===== src/rtl/next_pc_predict_if.sv =====
// Front-end bundle between the fetch/decode/execute pipeline and the next-PC unit.
// The pipeline side drives the master modport; next_pc_predict uses the slave modport.
interface next_pc_predict_if #(
  parameter int XLEN  = 32,
  parameter int CNT_W = 16
) ();
  typedef logic [6:0] opcode_t;

  logic            stall;
  logic            dec_valid;
  opcode_t         dec_opcode;
  logic [XLEN-1:0] dec_pc;
  logic [XLEN-1:0] dec_imm;
  logic            dec_pred_taken;
  logic            ex_valid;
  opcode_t         ex_opcode;
  logic [XLEN-1:0] ex_pc;
  logic            ex_taken;
  logic [XLEN-1:0] ex_target;
  logic            ex_pred_taken;
  logic [XLEN-1:0] pc;
  logic [1:0]      pc_src;
  logic            flush_fetch;
  logic            flush_decode;
  logic [CNT_W-1:0] mispredict_count;

  modport master (
    output stall, dec_valid, dec_opcode, dec_pc, dec_imm,
           ex_valid, ex_opcode, ex_pc, ex_taken, ex_target, ex_pred_taken,
    input  dec_pred_taken, pc, pc_src, flush_fetch, flush_decode, mispredict_count
  );

  modport slave (
    input  stall, dec_valid, dec_opcode, dec_pc, dec_imm,
           ex_valid, ex_opcode, ex_pc, ex_taken, ex_target, ex_pred_taken,
    output dec_pred_taken, pc, pc_src, flush_fetch, flush_decode, mispredict_count
  );
endinterface


===== src/rtl/next_pc_predict.sv =====
// Next-PC unit: owns the fetch PC, predicts branches in decode with a bimodal
// table of 2-bit counters, and recovers from execute-stage mispredictions.
module next_pc_predict #(
  parameter int              XLEN         = 32,
  parameter logic [XLEN-1:0] RESET_VECTOR = '0,
  parameter int              BHT_ENTRIES  = 16,
  parameter int              CNT_W        = 16
) (
  input  logic           clk,
  input  logic           reset,
  next_pc_predict_if.slave bus
);
  localparam int         IDX_W         = $clog2(BHT_ENTRIES);
  localparam logic [6:0] OPCODE_BRANCH = 7'b1100011;
  localparam logic [6:0] OPCODE_JALR   = 7'b1100111;
  localparam logic [6:0] OPCODE_JAL    = 7'b1101111;

  typedef enum logic [1:0] {
    SRC_SEQ     = 2'd0,
    SRC_DEC     = 2'd1,
    SRC_EX_TGT  = 2'd2,
    SRC_EX_FALL = 2'd3
  } pc_src_e;

  logic [XLEN-1:0]  pc_q, pc_d;
  logic [CNT_W-1:0] mispredict_count_q, mispredict_count_d;
  logic [1:0]       bht_q [BHT_ENTRIES];
  logic [1:0]       bht_d [BHT_ENTRIES];

  logic [IDX_W-1:0] dec_idx, ex_idx;
  logic             dec_redirect, dec_pred;
  logic             ex_redirect, ex_is_branch;
  logic [XLEN-1:0]  dec_target, ex_dest;
  pc_src_e          ex_src, pc_src;

  assign dec_idx      = bus.dec_pc[IDX_W+1:2];
  assign ex_idx       = bus.ex_pc[IDX_W+1:2];
  assign ex_is_branch = bus.ex_valid && (bus.ex_opcode == OPCODE_BRANCH);

  // Decode-stage prediction reads the table before this cycle's execute update.
  always_comb begin
    // NOTE: give every always_comb output a default first so no path leaves it unassigned and infers a latch.
    dec_pred   = 1'b0;
    dec_target = bus.dec_pc + bus.dec_imm;
    if (!reset && bus.dec_valid && !bus.stall) begin
      if (bus.dec_opcode == OPCODE_JAL) begin
        dec_pred = 1'b1;
      end else if (bus.dec_opcode == OPCODE_BRANCH) begin
        dec_pred = bht_q[dec_idx][1];
      end
    end
    dec_redirect = dec_pred;
  end

  always_comb begin
    ex_redirect = 1'b0;
    ex_dest     = bus.ex_target;
    ex_src      = SRC_EX_TGT;
    if (!reset && bus.ex_valid) begin
      if (bus.ex_opcode == OPCODE_JALR) begin
        ex_redirect = 1'b1;
      end else if (bus.ex_opcode == OPCODE_BRANCH && (bus.ex_taken != bus.ex_pred_taken)) begin
        ex_redirect = 1'b1;
        if (!bus.ex_taken) begin
          ex_dest = bus.ex_pc + XLEN'(4);
          ex_src  = SRC_EX_FALL;
        end
      end
    end
  end

  // Priority: execute redirect, then stall hold, then decode redirect, then sequential.
  always_comb begin
    pc_d   = pc_q + XLEN'(4);
    pc_src = SRC_SEQ;
    if (reset) begin
      pc_d = RESET_VECTOR;
    end else if (ex_redirect) begin
      pc_d   = ex_dest;
      pc_src = ex_src;
    end else if (bus.stall) begin
      pc_d = pc_q;
    end else if (dec_redirect) begin
      pc_d   = dec_target;
      pc_src = SRC_DEC;
    end
  end

  always_comb begin
    mispredict_count_d = mispredict_count_q + CNT_W'(ex_redirect);
    bht_d = bht_q;
    if (ex_is_branch) begin
      if (bus.ex_taken && bht_q[ex_idx] != 2'b11) begin
        bht_d[ex_idx] = bht_q[ex_idx] + 2'd1;
      end else if (!bus.ex_taken && bht_q[ex_idx] != 2'b00) begin
        bht_d[ex_idx] = bht_q[ex_idx] - 2'd1;
      end
    end
  end

  always_ff @(posedge clk) begin
    if (reset) begin
      // NOTE: sequential state uses non-blocking assignments so every flop samples pre-edge values.
      pc_q               <= RESET_VECTOR;
      mispredict_count_q <= '0;
      // NOTE: the counter table is reset explicitly because prediction starts from a defined weakly-not-taken state.
      for (int i = 0; i < BHT_ENTRIES; i++) begin
        bht_q[i] <= 2'b01;
      end
    end else begin
      pc_q               <= pc_d;
      mispredict_count_q <= mispredict_count_d;
      bht_q              <= bht_d;
    end
  end

  assign bus.pc               = pc_q;
  assign bus.pc_src           = pc_src;
  assign bus.dec_pred_taken   = dec_pred;
  assign bus.flush_decode     = ex_redirect;
  assign bus.flush_fetch      = ex_redirect || dec_redirect;
  assign bus.mispredict_count = mispredict_count_q;
endmodule


===== src/flat_wrapper.sv =====
// flat-port wrapper written by rule: the top's interface ports become plain ports
module next_pc_predict_flat 
#(
  parameter int              XLEN         = 32,
  parameter logic [XLEN-1:0] RESET_VECTOR = '0,
  parameter int              BHT_ENTRIES  = 16,
  parameter int              CNT_W        = 16
)
  (clk, reset, bus_stall, bus_dec_valid, bus_dec_opcode, bus_dec_pc, bus_dec_imm, bus_ex_valid, bus_ex_opcode, bus_ex_pc, bus_ex_taken, bus_ex_target, bus_ex_pred_taken, bus_dec_pred_taken, bus_pc, bus_pc_src, bus_flush_fetch, bus_flush_decode, bus_mispredict_count);
  next_pc_predict_if #(.XLEN(XLEN), .CNT_W(CNT_W)) bus_i ();
  input  logic clk;
  input  logic reset;
  input wire logic [$bits(bus_i.stall)-1:0] bus_stall;
  input wire logic [$bits(bus_i.dec_valid)-1:0] bus_dec_valid;
  input wire logic [$bits(bus_i.dec_opcode)-1:0] bus_dec_opcode;
  input wire logic [$bits(bus_i.dec_pc)-1:0] bus_dec_pc;
  input wire logic [$bits(bus_i.dec_imm)-1:0] bus_dec_imm;
  input wire logic [$bits(bus_i.ex_valid)-1:0] bus_ex_valid;
  input wire logic [$bits(bus_i.ex_opcode)-1:0] bus_ex_opcode;
  input wire logic [$bits(bus_i.ex_pc)-1:0] bus_ex_pc;
  input wire logic [$bits(bus_i.ex_taken)-1:0] bus_ex_taken;
  input wire logic [$bits(bus_i.ex_target)-1:0] bus_ex_target;
  input wire logic [$bits(bus_i.ex_pred_taken)-1:0] bus_ex_pred_taken;
  output wire logic [$bits(bus_i.dec_pred_taken)-1:0] bus_dec_pred_taken;
  output wire logic [$bits(bus_i.pc)-1:0] bus_pc;
  output wire logic [$bits(bus_i.pc_src)-1:0] bus_pc_src;
  output wire logic [$bits(bus_i.flush_fetch)-1:0] bus_flush_fetch;
  output wire logic [$bits(bus_i.flush_decode)-1:0] bus_flush_decode;
  output wire logic [$bits(bus_i.mispredict_count)-1:0] bus_mispredict_count;
  assign bus_i.stall = bus_stall;
  assign bus_i.dec_valid = bus_dec_valid;
  assign bus_i.dec_opcode = bus_dec_opcode;
  assign bus_i.dec_pc = bus_dec_pc;
  assign bus_i.dec_imm = bus_dec_imm;
  assign bus_i.ex_valid = bus_ex_valid;
  assign bus_i.ex_opcode = bus_ex_opcode;
  assign bus_i.ex_pc = bus_ex_pc;
  assign bus_i.ex_taken = bus_ex_taken;
  assign bus_i.ex_target = bus_ex_target;
  assign bus_i.ex_pred_taken = bus_ex_pred_taken;
  assign bus_dec_pred_taken = bus_i.dec_pred_taken;
  assign bus_pc = bus_i.pc;
  assign bus_pc_src = bus_i.pc_src;
  assign bus_flush_fetch = bus_i.flush_fetch;
  assign bus_flush_decode = bus_i.flush_decode;
  assign bus_mispredict_count = bus_i.mispredict_count;
  next_pc_predict #(.XLEN(XLEN), .RESET_VECTOR(RESET_VECTOR), .BHT_ENTRIES(BHT_ENTRIES), .CNT_W(CNT_W)) u_core (.clk(clk), .reset(reset), .bus(bus_i));
endmodule

===== config.mk =====
export PLATFORM = ihp-sg13g2
export DESIGN_NAME = next_pc_predict_flat
export DESIGN_NICKNAME = d
export VERILOG_FILES = /design/src/rtl/next_pc_predict_if.sv /design/src/rtl/next_pc_predict.sv /design/src/flat_wrapper.sv
export SDC_FILE = /design/constraint.sdc
export NUM_CORES = 1
export LEC_CHECK = 0
export ABC_AREA = 1
export BUFFER_PORTS_ARGS = -buffer_cell sg13g2_buf_2
export CORE_ASPECT_RATIO = 1.4
export CORE_MARGIN = 17
export CORE_UTILIZATION = 45
export CTS_CLUSTER_SIZE = 6
export DETAILED_ROUTE_END_ITERATION = 10
export HOLD_SLACK_MARGIN = 0.1
export PLACE_DENSITY = 0.71
export SLEW_MARGIN = 40
export SYNTH_ARGS = -nofsm -noshare
export SYNTH_HDL_FRONTEND = slang
export SYNTH_SLANG_ARGS = --single-unit

===== constraint.sdc =====
create_clock -name clk -period 5.1 [get_ports clk]
set_clock_uncertainty 0.15 [all_clocks]
set_input_delay 0.255 -clock clk [delete_from_list [all_inputs] [get_ports clk]]
set_output_delay 0.255 -clock clk [all_outputs]
set_load 0.01 [all_outputs]

===== ihp-sg13g2_excerpts/config.mk =====
# Excerpt of ihp-sg13g2/config.mk
# A value set with ?= is a default, which the design's own settings replace.
export DONT_USE_CELLS += \
sg13g2_lgcp_1 \
sg13g2_sighold \
sg13g2_slgcp_1 \
sg13g2_dfrbp_2
export CORE_MARGIN ?= 17.5
export PLACE_DENSITY ?= 0.65
export MIN_ROUTING_LAYER    ?= Metal2
export MAX_ROUTING_LAYER    ?= Metal5

===== ihp-sg13g2_excerpts/tech.lef =====
# Excerpt of ihp-sg13g2/lef/sg13g2_tech.lef
LAYER Metal1
  TYPE ROUTING ;
  DIRECTION HORIZONTAL ;
  PITCH 0.42 ;
  WIDTH 0.16 ;
END Metal1
LAYER Metal2
  TYPE ROUTING ;
  DIRECTION VERTICAL ;
  PITCH 0.48 ;
  WIDTH 0.20 ;
END Metal2
LAYER Metal3
  TYPE ROUTING ;
  DIRECTION HORIZONTAL ;
  PITCH 0.42 ;
  WIDTH 0.20 ;
END Metal3
LAYER Metal4
  TYPE ROUTING ;
  DIRECTION VERTICAL ;
  PITCH 0.48 ;
  WIDTH 0.20 ;
END Metal4
LAYER Metal5
  TYPE ROUTING ;
  DIRECTION HORIZONTAL ;
  PITCH 0.42 ;
  WIDTH 0.20 ;
END Metal5
# Excerpt of ihp-sg13g2/lef/sg13g2_stdcell.lef
SITE CoreSite
  CLASS CORE ;
  SIZE 0.48 BY 3.78 ;
END CoreSite

===== ihp-sg13g2_excerpts/setRC.tcl =====
# Excerpt of ihp-sg13g2/setRC.tcl
# Resistance in kohm and capacitance in pF, per um of wire. Final timing uses extracted values instead.
set_layer_rc -layer Metal2 -resistance 2.53519E-03 -capacitance 1.69121E-04
set_layer_rc -layer Metal3 -resistance 1.54329E-03 -capacitance 1.82832E-04
set_layer_rc -layer Metal4 -resistance 6.31424E-04 -capacitance 1.66454E-04
set_layer_rc -layer Metal5 -resistance 6.84051E-04 -capacitance 8.57431E-05
set_wire_rc -signal -resistance 2.07259E-03 -capacitance 1.73072E-04
set_wire_rc -clock -resistance 2.48603E-03 -capacitance 1.44812E-04

===== ihp-sg13g2_excerpts/cells.lib =====
/* An excerpt, not the whole library; the values are those that the flow read. Cells: for some kinds
   of gate, the type with the most total area after synthesis of the first run. It also covers part
   of the worst setup path after synthesis of the first run. Some of that path's arcs have their
   delay table, with only the index points near the path's slews and loads. Everything else is left
   out. */
/* ihp-sg13g2/lib/sg13g2_stdcell_typ_1p20V_25C.lib */
library (sg13g2_stdcell_typ_1p20V_25C) {
  delay_model : table_lookup;
  capacitive_load_unit (1,pf);
  leakage_power_unit : "1pW";
  time_unit : "1ns";
  voltage_unit : "1V";
  nom_temperature : 25;
  nom_voltage : 1.2;
  operating_conditions (sg13g2_stdcell_typ_1p20V_25C) {
    process : 1;
    temperature : 25;
    voltage : 1.2;
  }
  lu_table_template (TIMING_DELAY_7x7ds1) {
    variable_1 : input_net_transition;
    variable_2 : total_output_net_capacitance;
  }
  cell (sg13g2_a21oi_1) {
    area : 9.072;
    cell_leakage_power : 114.477;
    pin (Y) {
      direction : "output";
      function : "!((A1*A2)+B1)";
    }
    pin (A1) {
      direction : "input";
      capacitance : 0.00301392;
    }
    pin (A2) {
      direction : "input";
      capacitance : 0.00304949;
    }
    pin (B1) {
      direction : "input";
      capacitance : 0.00287829;
    }
  }
  cell (sg13g2_a21oi_2) {
    area : 14.5152;
    pin (Y) {
      direction : "output";
      function : "!((A1*A2)+B1)";
      timing () {
        related_pin : "A2";
        timing_sense : negative_unate;
        timing_type : combinational;
        cell_fall (TIMING_DELAY_7x7ds1) {
          index_1 ("0.0186, 0.0966");
          index_2 ("0.001, 0.0468");
          values ( \
            "0.0407251, 0.137925", \
            "0.0687005, 0.175312" \
          );
        }
      }
    }
    pin (A1) {
      direction : "input";
      capacitance : 0.00581304;
    }
    pin (A2) {
      direction : "input";
      capacitance : 0.00608028;
    }
    pin (B1) {
      direction : "input";
      capacitance : 0.00564011;
    }
  }
  cell (sg13g2_and2_1) {
    area : 9.072;
    pin (X) {
      direction : "output";
      function : "(A*B)";
      timing () {
        related_pin : "A";
        timing_sense : positive_unate;
        timing_type : combinational;
        cell_rise (TIMING_DELAY_7x7ds1) {
          index_1 ("0.0186, 0.0966");
          index_2 ("0.001, 0.0234, 0.039");
          values ( \
            "0.0662975, 0.135082, 0.178785", \
            "0.0984872, 0.168245, 0.211872" \
          );
        }
      }
    }
    pin (A) {
      direction : "input";
      capacitance : 0.00254256;
    }
    pin (B) {
      direction : "input";
      capacitance : 0.00253612;
    }
  }
  cell (sg13g2_buf_4) {
    area : 14.5152;
    pin (X) {
      direction : "output";
      function : "A";
      timing () {
        related_pin : "A";
        timing_sense : positive_unate;
        timing_type : combinational;
        cell_rise (TIMING_DELAY_7x7ds1) {
          index_1 ("0.0186, 0.0966");
          index_2 ("0.001, 0.0936");
          values ( \
            "0.0708627, 0.146472", \
            "0.112562, 0.189354" \
          );
        }
      }
    }
    pin (A) {
      direction : "input";
      capacitance : 0.00370215;
    }
  }
  cell (sg13g2_dfrbpq_1) {
    area : 48.9888;
    cell_leakage_power : 510.516;
    pin (Q) {
      direction : "output";
      function : "IQ";
    }
    pin (CLK) {
      direction : "input";
      capacitance : 0.00276968;
    }
    pin (D) {
      direction : "input";
      capacitance : 0.00141962;
    }
    pin (RESET_B) {
      direction : "input";
      capacitance : 0.00508666;
    }
    ff (IQ,IQN) {
      clear : "RESET_B'";
      clocked_on : "CLK";
      next_state : "D";
    }
  }
  cell (sg13g2_inv_2) {
    area : 7.2576;
    pin (Y) {
      direction : "output";
      function : "!(A)";
      timing () {
        related_pin : "A";
        timing_sense : negative_unate;
        timing_type : combinational;
        cell_fall (TIMING_DELAY_7x7ds1) {
          index_1 ("0.0186, 0.0966, 0.174, 0.3294");
          index_2 ("0.001, 0.0468");
          values ( \
            "0.0173028, 0.0716669", \
            "0.0342181, 0.117249", \
            "0.0429622, 0.15119", \
            "0.0539328, 0.201876" \
          );
        }
      }
    }
    pin (A) {
      direction : "input";
      capacitance : 0.00567488;
    }
  }
  cell (sg13g2_nand2_1) {
    area : 7.2576;
    cell_leakage_power : 81.2456;
    pin (Y) {
      direction : "output";
      function : "!(A*B)";
      timing () {
        related_pin : "A";
        timing_sense : negative_unate;
        timing_type : combinational;
        cell_fall (TIMING_DELAY_7x7ds1) {
          index_1 ("0.0186, 0.0966, 0.174");
          index_2 ("0.001, 0.0234");
          values ( \
            "0.0301493, 0.124142", \
            "0.0529312, 0.165599", \
            "0.0657727, 0.201198" \
          );
        }
      }
    }
    pin (A) {
      direction : "input";
      capacitance : 0.00288593;
    }
    pin (B) {
      direction : "input";
      capacitance : 0.00297812;
    }
  }
  cell (sg13g2_nor2_1) {
    area : 7.2576;
    pin (Y) {
      direction : "output";
      function : "!(A+B)";
      timing () {
        related_pin : "B";
        timing_sense : negative_unate;
        timing_type : combinational;
        cell_rise (TIMING_DELAY_7x7ds1) {
          index_1 ("0.0186, 0.0966");
          index_2 ("0.001, 0.0234");
          values ( \
            "0.0354437, 0.167884", \
            "0.0583183, 0.203188" \
          );
        }
      }
    }
    pin (A) {
      direction : "input";
      capacitance : 0.00304068;
    }
    pin (B) {
      direction : "input";
      capacitance : 0.00291906;
    }
  }
  cell (sg13g2_o21ai_1) {
    area : 9.072;
    cell_leakage_power : 126.64;
    pin (Y) {
      direction : "output";
      function : "!((A1+A2)*B1)";
    }
    pin (A1) {
      direction : "input";
      capacitance : 0.00337155;
    }
    pin (A2) {
      direction : "input";
      capacitance : 0.0033406;
    }
    pin (B1) {
      direction : "input";
      capacitance : 0.00320963;
    }
  }
}

# Word level (Yosys, flattened, before mapping)
# Cells that the tools add are included.
# word_totals
mem_bits_ro	0
n_memories	0
output_inout_bits	53
ff_bits	80
input_bits	149
latch_bits	0
ram_bits	0
# op_classes
shift	0
mul	0
bitwise	2
reduce_logical	15
div_mod_pow	0
addsub	6
muxes	33
n_eq_ne	7
magnitude_cmp	3
# ops
operator	n
$mux W32	9
$add A32 B3 Y32 const B	2
$bwmux W32	2
$add A32 B32 Y32	1
$eq A7 B7 Y1 const B	4
$mux W2	11
$add A16 B1 Y16	1
$bmux W2 S4	2
$ge A5 B5 Y1 const B	2
$not A4 Y5	2
$demux W2 S4	1
$logic_and A1 B1 Y1	8
$mux W1	8
$lt A5 B1 Y1 const B	1
$reduce_bool A2 Y1	2
$logic_not A1 Y1	3
$add A2 B1 Y2 const B	1
$ne A2 B1 Y1 const B	1
$ne A2 B2 Y1 const B	1
$reduce_and A2 Y1	1
$sub A2 B1 Y2 const B	1
$logic_or A1 B1 Y1	1
$ne A1 B1 Y1	1

# Longest topological paths before layout
# Gate-level depths: netlist of the first run.
# logic_depth
word_depth	11
ltp_mapped	43

# Worst setup path before layout of the first run
# OpenSTA, ideal clock, no wires.
# synth_timing
path_type	input-to-reg
startpoint	in bus_ex_pc[4]
endpoint	reg u_core.pc_q[31], in the netlist u_core.bus.pc[31]
required_time_ps	4827
arrival_time_ps	2857
stages	37
n_path_buf	1
slack_ps	1970
path_cell_list	buf_4 nand2_2 nor2_2 nand2_2 nor2_2 inv_2 nor2_1 inv_2 nor2_2 inv_2 nor2b_2 nand2_1 nor2_2 inv_2 nor2_2 inv_2 nor2_2 and2_1 nand2_1 nor2_2 and2_2 inv_2 nor3_2 nand2_2 nor2_1 nand2_2 nor2_2 nand3_1 nor2_1 inv_2 nor2_2 and2_1 nand2_1 xor2_1 a21oi_2 nor2_1 a21oi_2
# synth_between
elab_chain_len	6
# synth_lines
item	line	source
start: declaration	flat_wrapper.sv:20	input wire logic [$bits(bus_i.ex_pc)-1:0] bus_ex_pc;
$add A32 B3 Y32	next_pc_predict.sv:65	ex_dest = bus.ex_pc + XLEN'(4);
$mux W32	next_pc_predict.sv:64	if (!bus.ex_taken) begin
$mux W32	next_pc_predict.sv:62	end else if (bus.ex_opcode == OPCODE_BRANCH && (bus.ex_taken != bus.ex_pred_taken)) begin
$mux W32	next_pc_predict.sv:60	if (bus.ex_opcode == OPCODE_JALR) begin
$mux W32	next_pc_predict.sv:59	if (!reset && bus.ex_valid) begin
$mux W32	next_pc_predict.sv:78	end else if (ex_redirect) begin
end signal: assignment	next_pc_predict.sv:111	pc_q <= pc_d;
end: declaration	next_pc_predict.sv:25	logic [XLEN-1:0] pc_q, pc_d;
# Every way passes these cells.
# A chain may end at the register's enable or synchronous reset.

# Worst setup path in the final report of the first run
# layout_timing
startpoint	reg u_core.pc_q[3], in the netlist u_core.bus.pc[3]
endpoint	reg u_core.pc_q[31], in the netlist u_core.bus.pc[31]
# layout_between
elab_chain_len	4
# layout_lines
item	line	source
$add A32 B3 Y32	next_pc_predict.sv:74	pc_d = pc_q + XLEN'(4);
$mux W32	next_pc_predict.sv:83	end else if (dec_redirect) begin
$mux W32	next_pc_predict.sv:81	end else if (bus.stall) begin
$mux W32	next_pc_predict.sv:78	
# Every way passes these cells. The select of a mux whose other input is x is not followed.

# Cells and area after synthesis of the first run, for the excerpt's cell types
# synth_cells_by_type
cell_type	n	area_um2
dfrbpq_1	80	3919.1
a21oi_1	118	1070.5
o21ai_1	111	1007.0
nand2_1	114	827.4
nor2_1	85	616.9
inv_2	16	116.1
a21oi_2	3	43.5
buf_4	3	43.5
and2_1	3	27.2
types not in the excerpt (26)	503	4792.9
total	1036	12464.2

# Worst setup path after synthesis of the first run, arc by arc
# OpenSTA, ideal clock, no wires.
# synth_launch
path_type	input-to-reg
input_arrival_ns	0.2550
# synth_path_arcs
cell_type	pins	edge_in_out	in_slew_ns	output_load_pF	cell_delay_ns
buf_4	A -> X	rise -> rise	0.0000	0.0228	0.0786
nand2_2	A -> Y	rise -> fall	0.0391	0.0233	0.0849
nor2_2	B -> Y	fall -> rise	0.0821	0.0108	0.0824
nand2_2	A -> Y	rise -> fall	0.0719	0.0083	0.0603
nor2_2	B -> Y	fall -> rise	0.0463	0.0058	0.0539
inv_2	A -> Y	rise -> fall	0.0467	0.0086	0.0341
nor2_1	B -> Y	fall -> rise	0.0241	0.0088	0.0834
inv_2	A -> Y	rise -> fall	0.0907	0.0083	0.0458
nor2_2	B -> Y	fall -> rise	0.0312	0.0088	0.0588
inv_2	A -> Y	rise -> fall	0.0559	0.0084	0.0364
nor2b_2	A -> Y	fall -> rise	0.0254	0.0094	0.0579
nand2_1	A -> Y	rise -> fall	0.0576	0.0083	0.0751
[... 13 more ...]	--	--	--	--	--
nand2_2	A -> Y	rise -> fall	0.0951	0.0134	0.0809
nor2_2	B -> Y	fall -> rise	0.0636	0.0106	0.0754
nand3_1	A -> Y	rise -> fall	0.0682	0.0079	0.1044
nor2_1	B -> Y	fall -> rise	0.0954	0.0109	0.1218
inv_2	A -> Y	rise -> fall	0.1169	0.0055	0.0452
nor2_2	B -> Y	fall -> rise	0.0309	0.0076	0.0552
and2_1	A -> X	rise -> rise	0.0514	0.0080	0.1016
nand2_1	A -> Y	rise -> fall	0.0467	0.0050	0.0566
xor2_1	B -> X	fall -> rise	0.0458	0.0058	0.0882
a21oi_2	A1 -> Y	rise -> fall	0.0755	0.0028	0.0606
nor2_1	B -> Y	fall -> rise	0.0388	0.0062	0.0727
a21oi_2	A2 -> Y	rise -> fall	0.0723	0.0014	0.0610
# synth_path_end
arrival_time_ns	2.8568
required_time_ns	4.8271
slack_ns	1.9703

==> results of run 1 <==
metal layers:
metal,vias up,part of all wire,global-route usage,wire length (um)
Metal1,4002,-,-,-
Metal2,3277,0.53,0.2726,16970
Metal3,212,0.42,0.1599,13490
Metal4,2,0.051,0.003756,1636
Metal5,-,0.00040,0,13
state kept, by name (all words and copies together), names as in the netlist:
signal,cells
u_core.bht_q,32
u_core.bus.pc,32
u_core.bus.mispredict_count,16
layout make-up:
type / count / area (um2) / area share
tie cells: 80 / 580.6 / 0.03747
inverters: 166 / 932.6 / 0.06018
multi-input cells: 749 / 7111 / 0.4588
clock buffers: 17 / 749.3 / 0.04835
flip-flops and latches: 80 / 3919 / 0.2529
repair buffers: 251 / 2205 / 0.1423
power by group:
group          switching, mW  internal, mW
logic                  0.136        0.0971
registers            0.00798         0.847
clock network          0.206         0.469
total                  0.350          1.41
worst max-delay path: cells and delay by family, from the launching register on:
kind	cells	cell delay [ns]
AOI/OAI and AO/OA	2	0.14
buffers and inverters	11	0.54
DFF	1	0.23
xor gates and xnor gates	1	0.10
and+or+nand+nor	28	2.14
worst min path at each step:
stage / end / slack (ns) / cells after the start
final: u_core.bus.pc[0]$_SDFFE_PP0P_ / 0.12 / 4
after global routing: u_core.bus.pc[0]$_SDFFE_PP0P_ / 0.12 / 4
after CTS: u_core.bus.pc[21]$_SDFFE_PP0P_ / 0.11 / 5
after detailed placement: u_core.bht_q[18]$_SDFFE_PP1P_ / 0.14 / 2
after global placement: u_core.bht_q[18]$_SDFFE_PP1P_ / 0.14 / 2
after floorplan: u_core.bht_q[20]$_SDFFE_PP1P_ / 0.13 / 2
kinds of logic (layout without fill, tap and decap cells):
kind of cell / Yosys count / count (layout) / synth area share
other: 1 / 80 / 0.0005823
XOR/XNOR: 49 / 49 / 0.05706
AO/OA/AOI/OAI: 283 / 283 / 0.2225
flip-flops: 80 / 80 / 0.3144
AND/OR/NAND/NOR: 416 / 416 / 0.2894
multiplexers: 1 / 1 / 0.001456
buffers and inverters: 206 / 434 / 0.1146
placed cells by master, fill, tap and decap left out, types with 4 or more instances in the layout:
| master | netlist | layout |
|---|---|---|
| buf_16 | 0 | 16 |
| nand3b_1 | 7 | 7 |
| dfrbpq_1 | 80 | 80 |
| nand2b_1 | 15 | 15 |
| tiehi | 1 | 80 |
| xnor2_1 | 27 | 27 |
| a21o_1 | 8 | 8 |
| nand4_1 | 4 | 4 |
| o21ai_1 | 111 | 111 |
| nand2_2 | 41 | 41 |
| xor2_1 | 22 | 22 |
| nand2_1 | 114 | 114 |
| inv_2 | 16 | 16 |
| a22oi_1 | 20 | 20 |
| nor2b_1 | 7 | 7 |
| nor2_1 | 85 | 85 |
| buf_1 | 24 | 48 |
| buf_2 | 2 | 201 |
| nand3_1 | 52 | 52 |
| a21oi_1 | 118 | 118 |
| nor3_1 | 37 | 37 |
| a221oi_1 | 23 | 23 |
| inv_1 | 150 | 150 |
| nor2_2 | 26 | 26 |
| or2_1 | 13 | 13 |
what timing repair did:
item                                   4_1_cts  5_1_grt
resized for setup                            0        0
endpoints found under the hold margin        4        0
hold buffers                                 2        0
==> impl_metrics.py, run 1 <==
metrics = {
    "outcome": {
        "status": "finished with violations",
        "failed_checks": "fanout limit",
    },
    "worst_setup_path": {
        "cp_common_cell": "nor2_2",
        "cp_slowest_stage_delay_ns": 0.23,
        "r2r_end": "u_core.bus.pc[31]$_SDFFE_PP0P_",
        "r2r_start": "u_core.bus.pc[3]$_SDFFE_PP0P_",
        "crit_path_end_kind": "flop",
        "critPathRequiredTime_ns": 5.12,
        "r2r_cells": 42,
        "crit_start": "u_core.bus.pc[3]$_SDFFE_PP0P_",
        "crit_arrival_ns": 3.47,
        "critPathMaxFanout": 4,
        "slowest_stage": "dfrbpq_1",
        "cp-start-kind": "flop",
        "path_class": "reg2reg",
        "reg2reg_slack_ns": 1.65,
        "worstSetupEndpoint": "u_core.bus.pc[31]$_SDFFE_PP0P_",
    },
    "die": {
        "taps": 0,
        "top_level_ports": 202,
        "num_rows": 51,
        "chipHeight_um": 230.9,
        "coreArea_um2": 27020,
        "die_x_um": 174.7,
        "start_util": 0.4613,
        "die-area_um2": 40330,
    },
    "drt": {
        "routed_wirelength_mm": 32.10,
        "drt-wirelength-per-cell_um": 23.90,
        "vias": 7493,
        "drc": 0,
        "drt_iter0_markers": 495,
        "avgViaCountPerCell": 5.579,
        "first_pass_iters": 4,
        "ant_nets": 0,
    },
    "finish": {
        "final_cell_area_um2": 15500,
        "fin_nets": 1494,
        "antennaDiodeCount": 0,
        "layout.cells.non_filler": 1343,
        "fillers": 1651,
        "finish.utilization": 0.5735,
        "syn2layout_area_growth_pct": 24.32,
        "drive_gt1_frac": 0.2323,
    },
    "timing": {
        "hold_slack_ns": 0.1242,
        "rsz0062_at_grt": "no",
        "setup_viol": 0,
        "fin_crit_sh": 0.6757,
        "hold_viol": 0,
        "period_minus_slack_ns": 3.446,
        "finalSetupTns_ns": 0,
        "slew_violations": 0,
        "max_freq_mhz": 290.2,
        "worstMarginPinSlew_ns": 0.7923,
        "drv_fanout": 1,
        "slew_headroom": 0.6840,
        "worst_slack_ns": 1.654,
    },
    "grt": {
        "grtUsageTotal": 0.1058,
        "overflow": 0,
        "grt_pass1_vias": 7381,
        "grt_max_degree": 17,
        "antenna_found_initial": 0,
        "grt_pass1_wl_mm": 48.70,
    },
    "clock_tree": {
        "cts_root_buf": "buf_8",
        "tritoncts": "done",
        "insertion_delay_ns": 0.29,
        "clock_path_buffers": 2,
        "h-tree-depth": 4,
        "clk_pin_slew_worst_paths_ns": 0.03,
        "postCtsSetupBuffers": 0,
        "clock-sinks": 80,
        "cts_buffers": 17,
    },
    "yosys": {
        "syn_area_per_cell_um2": 12.03,
        "synth_top_area_cell": "dfrbpq_1",
        "ys.warnings.count": 1,
        "ys_top_cells_by_area": "dfrbpq_1 31%, a21oi_1 8.6%, o21ai_1 8.1%",
        "postSynthCellCount": 1036,
        "yosysMostFrequentCell": "inv_1",
        "yosysSeqAreaShare": 0.3144,
        "synth_top_area_frac": 0.3144,
        "netlist_area_um2": 12460,
        "yosysUniqueCellTypes": 35,
        "synth_common_cells": "150 x inv_1, 118 x a21oi_1, 114 x nand2_1",
        "ys_ff_latch": 80,
        "synth_ff_type": "dfrbpq_1",
    },
    "power": {
        "power_density_nw_per_um2": 113.8,
        "vdd_ir_drop_max_uv": 5780,
        "p_leak_nw": 781.7,
        "p_total_mw": 1.763,
    },
    "placed_design": {
        "placed_cells": 1324,
        "gp_congestion": 0.5363,
        "port_buffers": 201,
        "placedInstanceArea_um2": 14710,
        "dpl.hpwl_mm": 27.11,
        "place_ws_ns": 1.523,
    },
    "job": {
        "drv_cap": 0,
    },
    "hold_path": {
        "hold_start": "bus_dec_pc[0]",
        "hp-class": "in2reg",
    },
}
Power figures use the tool's default switching activity.
==> inputs of run 2 (changes only) <==
ABC_AREA = 0   (was 1)
PLACE_DENSITY = 0.73   (was 0.71)
clock period = 3 ns   (was 5.1 ns; I/O delays follow)
==> impl_metrics.py, run 2 <==
metrics = {
    "outcome": {
        "status": "finished with violations",
        "failed_checks": "fanout limit",
    },
    "die": {
        "die-area_um2": 43460,
        "taps": 0,
        "coreArea_um2": 29330,
        "start_util": 0.4649,
        "num_rows": 53,
        "top_level_ports": 202,
        "chipHeight_um": 240.0,
        "die_x_um": 181.1,
    },
    "timing": {
        "hold_viol": 0,
        "drv_fanout": 1,
        "finalSetupTns_ns": 0,
        "period_minus_slack_ns": 2.776,
        "worst_slack_ns": 0.2238,
        "rsz0062_at_grt": "no",
        "slew_headroom": 0.8507,
        "worstMarginPinSlew_ns": 0.3745,
        "setup_viol": 0,
        "fin_crit_sh": 0.9254,
        "slew_violations": 0,
        "max_freq_mhz": 360.2,
    },
    "worst_setup_path": {
        "reg2reg_slack_ns": 0.26,
        "critPathRequiredTime_ns": 3.03,
        "r2r_start": "u_core.bus.pc[5]$_SDFFE_PP0P_",
        "r2r_cells": 12,
        "critPathMaxFanout": 6,
        "crit_path_end_kind": "flop",
        "path_class": "in2reg",
        "crit_arrival_ns": 2.80,
        "r2r_end": "u_core.bus.pc[31]$_SDFFE_PP0P_",
        "cp-start-kind": "input pin",
    },
    "yosys": {
        "yosysUniqueCellTypes": 38,
        "postSynthCellCount": 1049,
        "synth_top_area_frac": 0.2874,
        "netlist_area_um2": 13640,
        "synth_top_area_cell": "dfrbpq_1",
        "ys.warnings.count": 1,
        "yosysSeqAreaShare": 0.2874,
        "synth_common_cells": "127 x nand2_1, 107 x o21ai_1, 97 x nor2_1",
        "synth_ff_type": "dfrbpq_1",
        "yosysMostFrequentCell": "nand2_1",
        "ys_top_cells_by_area": "dfrbpq_1 29%, o21ai_1 7.1%, nand2_1 6.8%",
        "syn_area_per_cell_um2": 13.00,
        "ys_ff_latch": 80,
    },
    "hold_path": {
        "worstHoldEndpoint": "u_core.bus.pc[7]$_SDFFE_PP0P_",
        "hp-class": "in2reg",
        "hold_start": "bus_ex_pc[7]",
        "hold_depth": 7,
    },
    "drt": {
        "routed_wirelength_mm": 38.15,
        "drt-wirelength-per-cell_um": 27.85,
        "avgViaCountPerCell": 6.283,
        "drt_iter0_markers": 708,
        "first_pass_iters": 5,
        "vias": 8608,
        "drc": 0,
        "ant_nets": 0,
    },
    "power": {
        "seqPwrFrac": 0.467,
        "power_density_nw_per_um2": 176.4,
        "intPower_mw": 2.424,
        "pwr-share-comb": 0.150,
        "vdd_ir_drop_max_uv": 3427,
        "p_total_mw": 3.042,
        "p_clk_frac": 0.382,
        "p_sw_mw": 0.6169,
        "switching_share": 0.2028,
        "p_leak_nw": 845.5,
    },
    "placed_design": {
        "dpl.hpwl_mm": 31.53,
        "place_ws_ns": 0.4450,
        "port_buffers": 201,
        "gp_congestion": 0.5622,
    },
    "clock_tree": {
        "clock_path_buffers": 2,
        "clock-sinks": 80,
        "insertion_delay_ns": 0.30,
        "cts_root_buf": "buf_8",
        "tritoncts": "done",
        "clk_pin_slew_worst_paths_ns": 0.03,
        "cts_buffers": 17,
        "h-tree-depth": 4,
    },
    "finish": {
        "finish.utilization": 0.5881,
        "antennaDiodeCount": 0,
        "syn2layout_area_growth_pct": 26.51,
        "fillers": 1663,
        "final_cell_mix": "201 x buf_2, 127 x nand2_1, 107 x o21ai_1, 97 x nor2_1, 87 x a21oi_1",
        "drive_gt1_frac": 0.1672,
        "fin_nets": 1521,
        "layout_commonest_cell": "buf_2",
    },
    "grt": {
        "grt_pass1_vias": 7884,
        "grt_pass1_wl_mm": 56.84,
        "grtUsageTotal": 0.1157,
        "antenna_found_initial": 0,
        "grt_max_degree": 17,
        "overflow": 0,
    },
    "job": {
        "drv_cap": 0,
    },
}
[run 2: worst max path at each step]
| stage | from | endpoint | slack [ns] | cells past startpoint |
|---|---|---|---|---|
| after floorplan | bus_dec_pc[7] | u_core.bus.pc[29]$_SDFFE_PP0P_ | 0.90 | 14 |
| after global placement | bus_ex_pc[2] | u_core.bht_q[27]$_SDFFE_PP0P_ | 0.53 | 13 |
| after detailed placement | bus_ex_pc[2] | u_core.bht_q[3]$_SDFFE_PP0P_ | 0.44 | 13 |
| after CTS | bus_ex_pc[2] | u_core.bus.pc[31]$_SDFFE_PP0P_ | 0.18 | 14 |
| after global routing | bus_dec_pc[12] | u_core.bus.pc[30]$_SDFFE_PP0P_ | 0.04 | 14 |
| final | bus_dec_pc[12] | u_core.bus.pc[30]$_SDFFE_PP0P_ | 0.22 | 14 |
[run 2: repair_timing]
action                     in CTS  in global routing
setup endpoints to repair       0                  1
gates resized for setup         0                  0
hold buffers                   44                  0
hold endpoints to repair       28                  0
setup buffers                   0                  1
[run 2: cell families (layout without fill, tap and decap cells)]
logic type,Yosys count,in the layout,synth area share
AND/OR/NAND/NOR,457,457,0.2930
AO/OA/AOI/OAI,253,253,0.1849
buffers and inverters,130,372,0.07040
XOR/XNOR,102,102,0.1086
flip-flops,80,80,0.2874
multiplexers,26,26,0.05509
other,1,80,0.0005323
[run 2: layer usage]
metal,up-vias,track usage,wire (um)
Metal4,12,0.005981,3118
Metal3,393,0.1499,14190
Metal1,4263,-,-
Metal2,3940,0.3301,20800
Metal5,-,0,39
[run 2: power by group through the flow]
stage               clock [mW]  combinational (mW)  sequential [mW]
global placement             0               0.414             1.43
floorplan                    0               0.263             1.43
finish                    1.16               0.457             1.42
global route              1.22               0.497             1.42
CTS                       1.17               0.451             1.42
detailed placement           0               0.418             1.43
[run 2: area by class of cell]
type                    instances  area [um2]  share of cell area
repair buffers                306        2985              0.1730
inverters                      49       266.7             0.01546
flip-flops and latches         80        3919              0.2272
clock buffers                  17       749.3             0.04344
multi-input cells             838        8749              0.5072
tie cells                      80       580.6             0.03366
[run 2: critical path, cell delays in order]
cell and delay [ns]:
dlygate4sd3_1 0.35, buf_2 0.10, xor2_1 0.14, and4_1 0.19
nand3_1 0.13, nor4_2 0.18, or3_1 0.25, a221oi_1 0.22
o21ai_1 0.14, nand4_1 0.20, xnor2_1 0.18, nand2_1 0.10
a21oi_1 0.08, dlygate4sd3_1 0.38
[run 2: per-stage QoR]
stage          hold slack [ns]  cells  instance area (um2)
6_report                0.1146   1370                17250
4_1_cts                 0.1038   1369                17240
3_3_place_gp            0.1561   1308                15770
2_1_floorplan           0.1372   1128                14210
5_1_grt                 0.1245   1370                17250
3_5_place_dp            0.1583   1308                15770
==> inputs of run 3 (changes only) <==
CAP_MARGIN = 10   (was default)
CORE_UTILIZATION = 51   (was 45)
PLACE_DENSITY = 0.81   (was 0.73)
SLEW_MARGIN = default   (was 40)
==> impl_metrics.py, run 3 (same netlist as run 2, synthesis figures left out) <==
metrics = {
    "drt": {
        "drt_iter0_markers": 878,
        "avgViaCountPerCell": 6.329,
        "ant_nets": 0,
        "drc": 0,
        "vias": 8785,
        "drt-wirelength-per-cell_um": 27.39,
        "first_pass_iters": 5,
        "routed_wirelength_mm": 38.02,
    },
    "placed_design": {
        "dpl.hpwl_mm": 30.80,
        "port_buffers": 201,
        "gp_congestion": 0.5504,
    },
    "die": {
        "die_x_um": 172.2,
        "taps": 0,
        "die-area_um2": 39170,
        "top_level_ports": 202,
        "chipHeight_um": 227.5,
        "start_util": 0.5237,
        "coreArea_um2": 26040,
        "num_rows": 50,
    },
    "outcome": {
        "failed_checks": "fanout limit",
        "status": "finished with violations",
    },
    "finish": {
        "layout_commonest_cell": "buf_2",
        "final_cell_mix": "201 x buf_2, 127 x nand2_1, 107 x o21ai_1, 97 x nor2_1, 87 x a21oi_1",
        "drive_gt1_frac": 0.1657,
        "antennaDiodeCount": 0,
        "syn2layout_area_growth_pct": 28.32,
        "fin_nets": 1539,
        "fillers": 1367,
    },
    "power": {
        "power_density_nw_per_um2": 174.1,
        "p_total_mw": 3.047,
        "p_leak_nw": 635.6,
        "vdd_ir_drop_max_uv": 7467,
    },
    "worst_setup_path": {
        "path_class": "in2reg",
        "reg2reg_slack_ns": 0.33,
        "critPathMaxFanout": 7,
        "critPathRequiredTime_ns": 3.03,
        "cp-start-kind": "input pin",
        "crit_path_end_kind": "flop",
        "crit_arrival_ns": 2.75,
    },
    "clock_tree": {
        "cts_buffers": 17,
        "cts_resized": 0,
        "clock-sinks": 80,
        "clock_path_buffers": 2,
        "tritoncts": "done",
        "cts_root_buf": "buf_8",
        "insertion_delay_ns": 0.30,
        "clk_pin_slew_worst_paths_ns": 0.03,
        "h-tree-depth": 4,
    },
    "timing": {
        "worstMarginPinSlew_ns": 0.3911,
        "setup_viol": 0,
        "hold_viol": 0,
        "slew_headroom": 0.8440,
        "period_minus_slack_ns": 2.718,
        "rsz0062_at_grt": "no",
        "max_freq_mhz": 367.9,
        "drv_fanout": 1,
        "finalSetupTns_ns": 0,
        "hold_slack_ns": 0.1143,
        "fin_crit_sh": 0.9060,
        "slew_violations": 0,
    },
    "hold_path": {
        "hp-class": "in2reg",
    },
    "job": {
        "drv_cap": 0,
    },
    "grt": {
        "grtUsageTotal": 0.1265,
        "grt_pass1_wl_mm": 55.95,
        "antenna_found_initial": 0,
        "grt_max_degree": 17,
        "overflow": 0,
        "grt_pass1_vias": 7979,
    },
}
==> run 3: metal layers <==
metal	GRT usage	routed length (um)	part of all wire
Metal3	0.1706	14980	0.39
Metal4	0.007916	3492	0.092
Metal2	0.3457	19510	0.51
Metal5	0	42	0.0011
==> run 3: worst paths after layout <==
kind                                  from                        endpoint  depth (start not counted)
max                           bus_ex_pc[3]  u_core.bus.pc[27]$_SDFFE_PP0P_                         13
min                         bus_dec_pc[31]  u_core.bus.pc[31]$_SDFFE_PP0P_                          4
max reg2reg  u_core.bus.pc[3]$_SDFFE_PP0P_  u_core.bus.pc[30]$_SDFFE_PP0P_                         11
min reg2reg  u_core.bus.pc[7]$_SDFFE_PP0P_   u_core.bus.pc[7]$_SDFFE_PP0P_                          2
==> run 3: what timing repair did <==
action,4_1_cts,5_1_grt
endpoints found under the hold margin,31,0
setup endpoints to repair,0,1
hold buffers,56,0
setup buffers,0,4
==> run 3: final cells by class <==
| cell class | instances | area [um2] | share of cell area |
|---|---|---|---|
| repair buffers | 324 | 3231 | 0.1847 |
| flip-flops and latches | 80 | 3919 | 0.2240 |
| clock buffers | 17 | 749.3 | 0.04283 |
| multi-input cells | 838 | 8749 | 0.5001 |
| tie cells | 80 | 580.6 | 0.03318 |
| inverters | 49 | 266.7 | 0.01524 |
==> run 3: critical path: stages <==
cell,delay [ns]
buf_2,0.13
and4_1,0.29
and4_2,0.24
nand4_1,0.24
nor3_2,0.24
nand3_1,0.12
buf_4,0.12
nor3_2,0.15
xnor2_1,0.13
a21o_1,0.13
dlygate4sd3_1,0.37
a21oi_1,0.05
dlygate4sd3_1,0.39
==> run 3: stage by stage <==
stage          cell area (um2)    util  cells  setup slack [ns]
2_1_floorplan            14210       -   1128            0.9000
3_3_place_gp             15800  0.6067   1311            0.5254
3_5_place_dp             15800  0.6067   1311            0.4477
4_1_cts                  17460  0.6706   1384            0.2283
5_1_grt                  17500  0.6720   1388            0.1408
6_report                 17500  0.6720   1388            0.2819
==> run 3: report_power, final <==
group          switching (mW)  internal [mW]
registers             0.00380           1.42
logic                   0.246          0.218
clock network           0.362          0.798
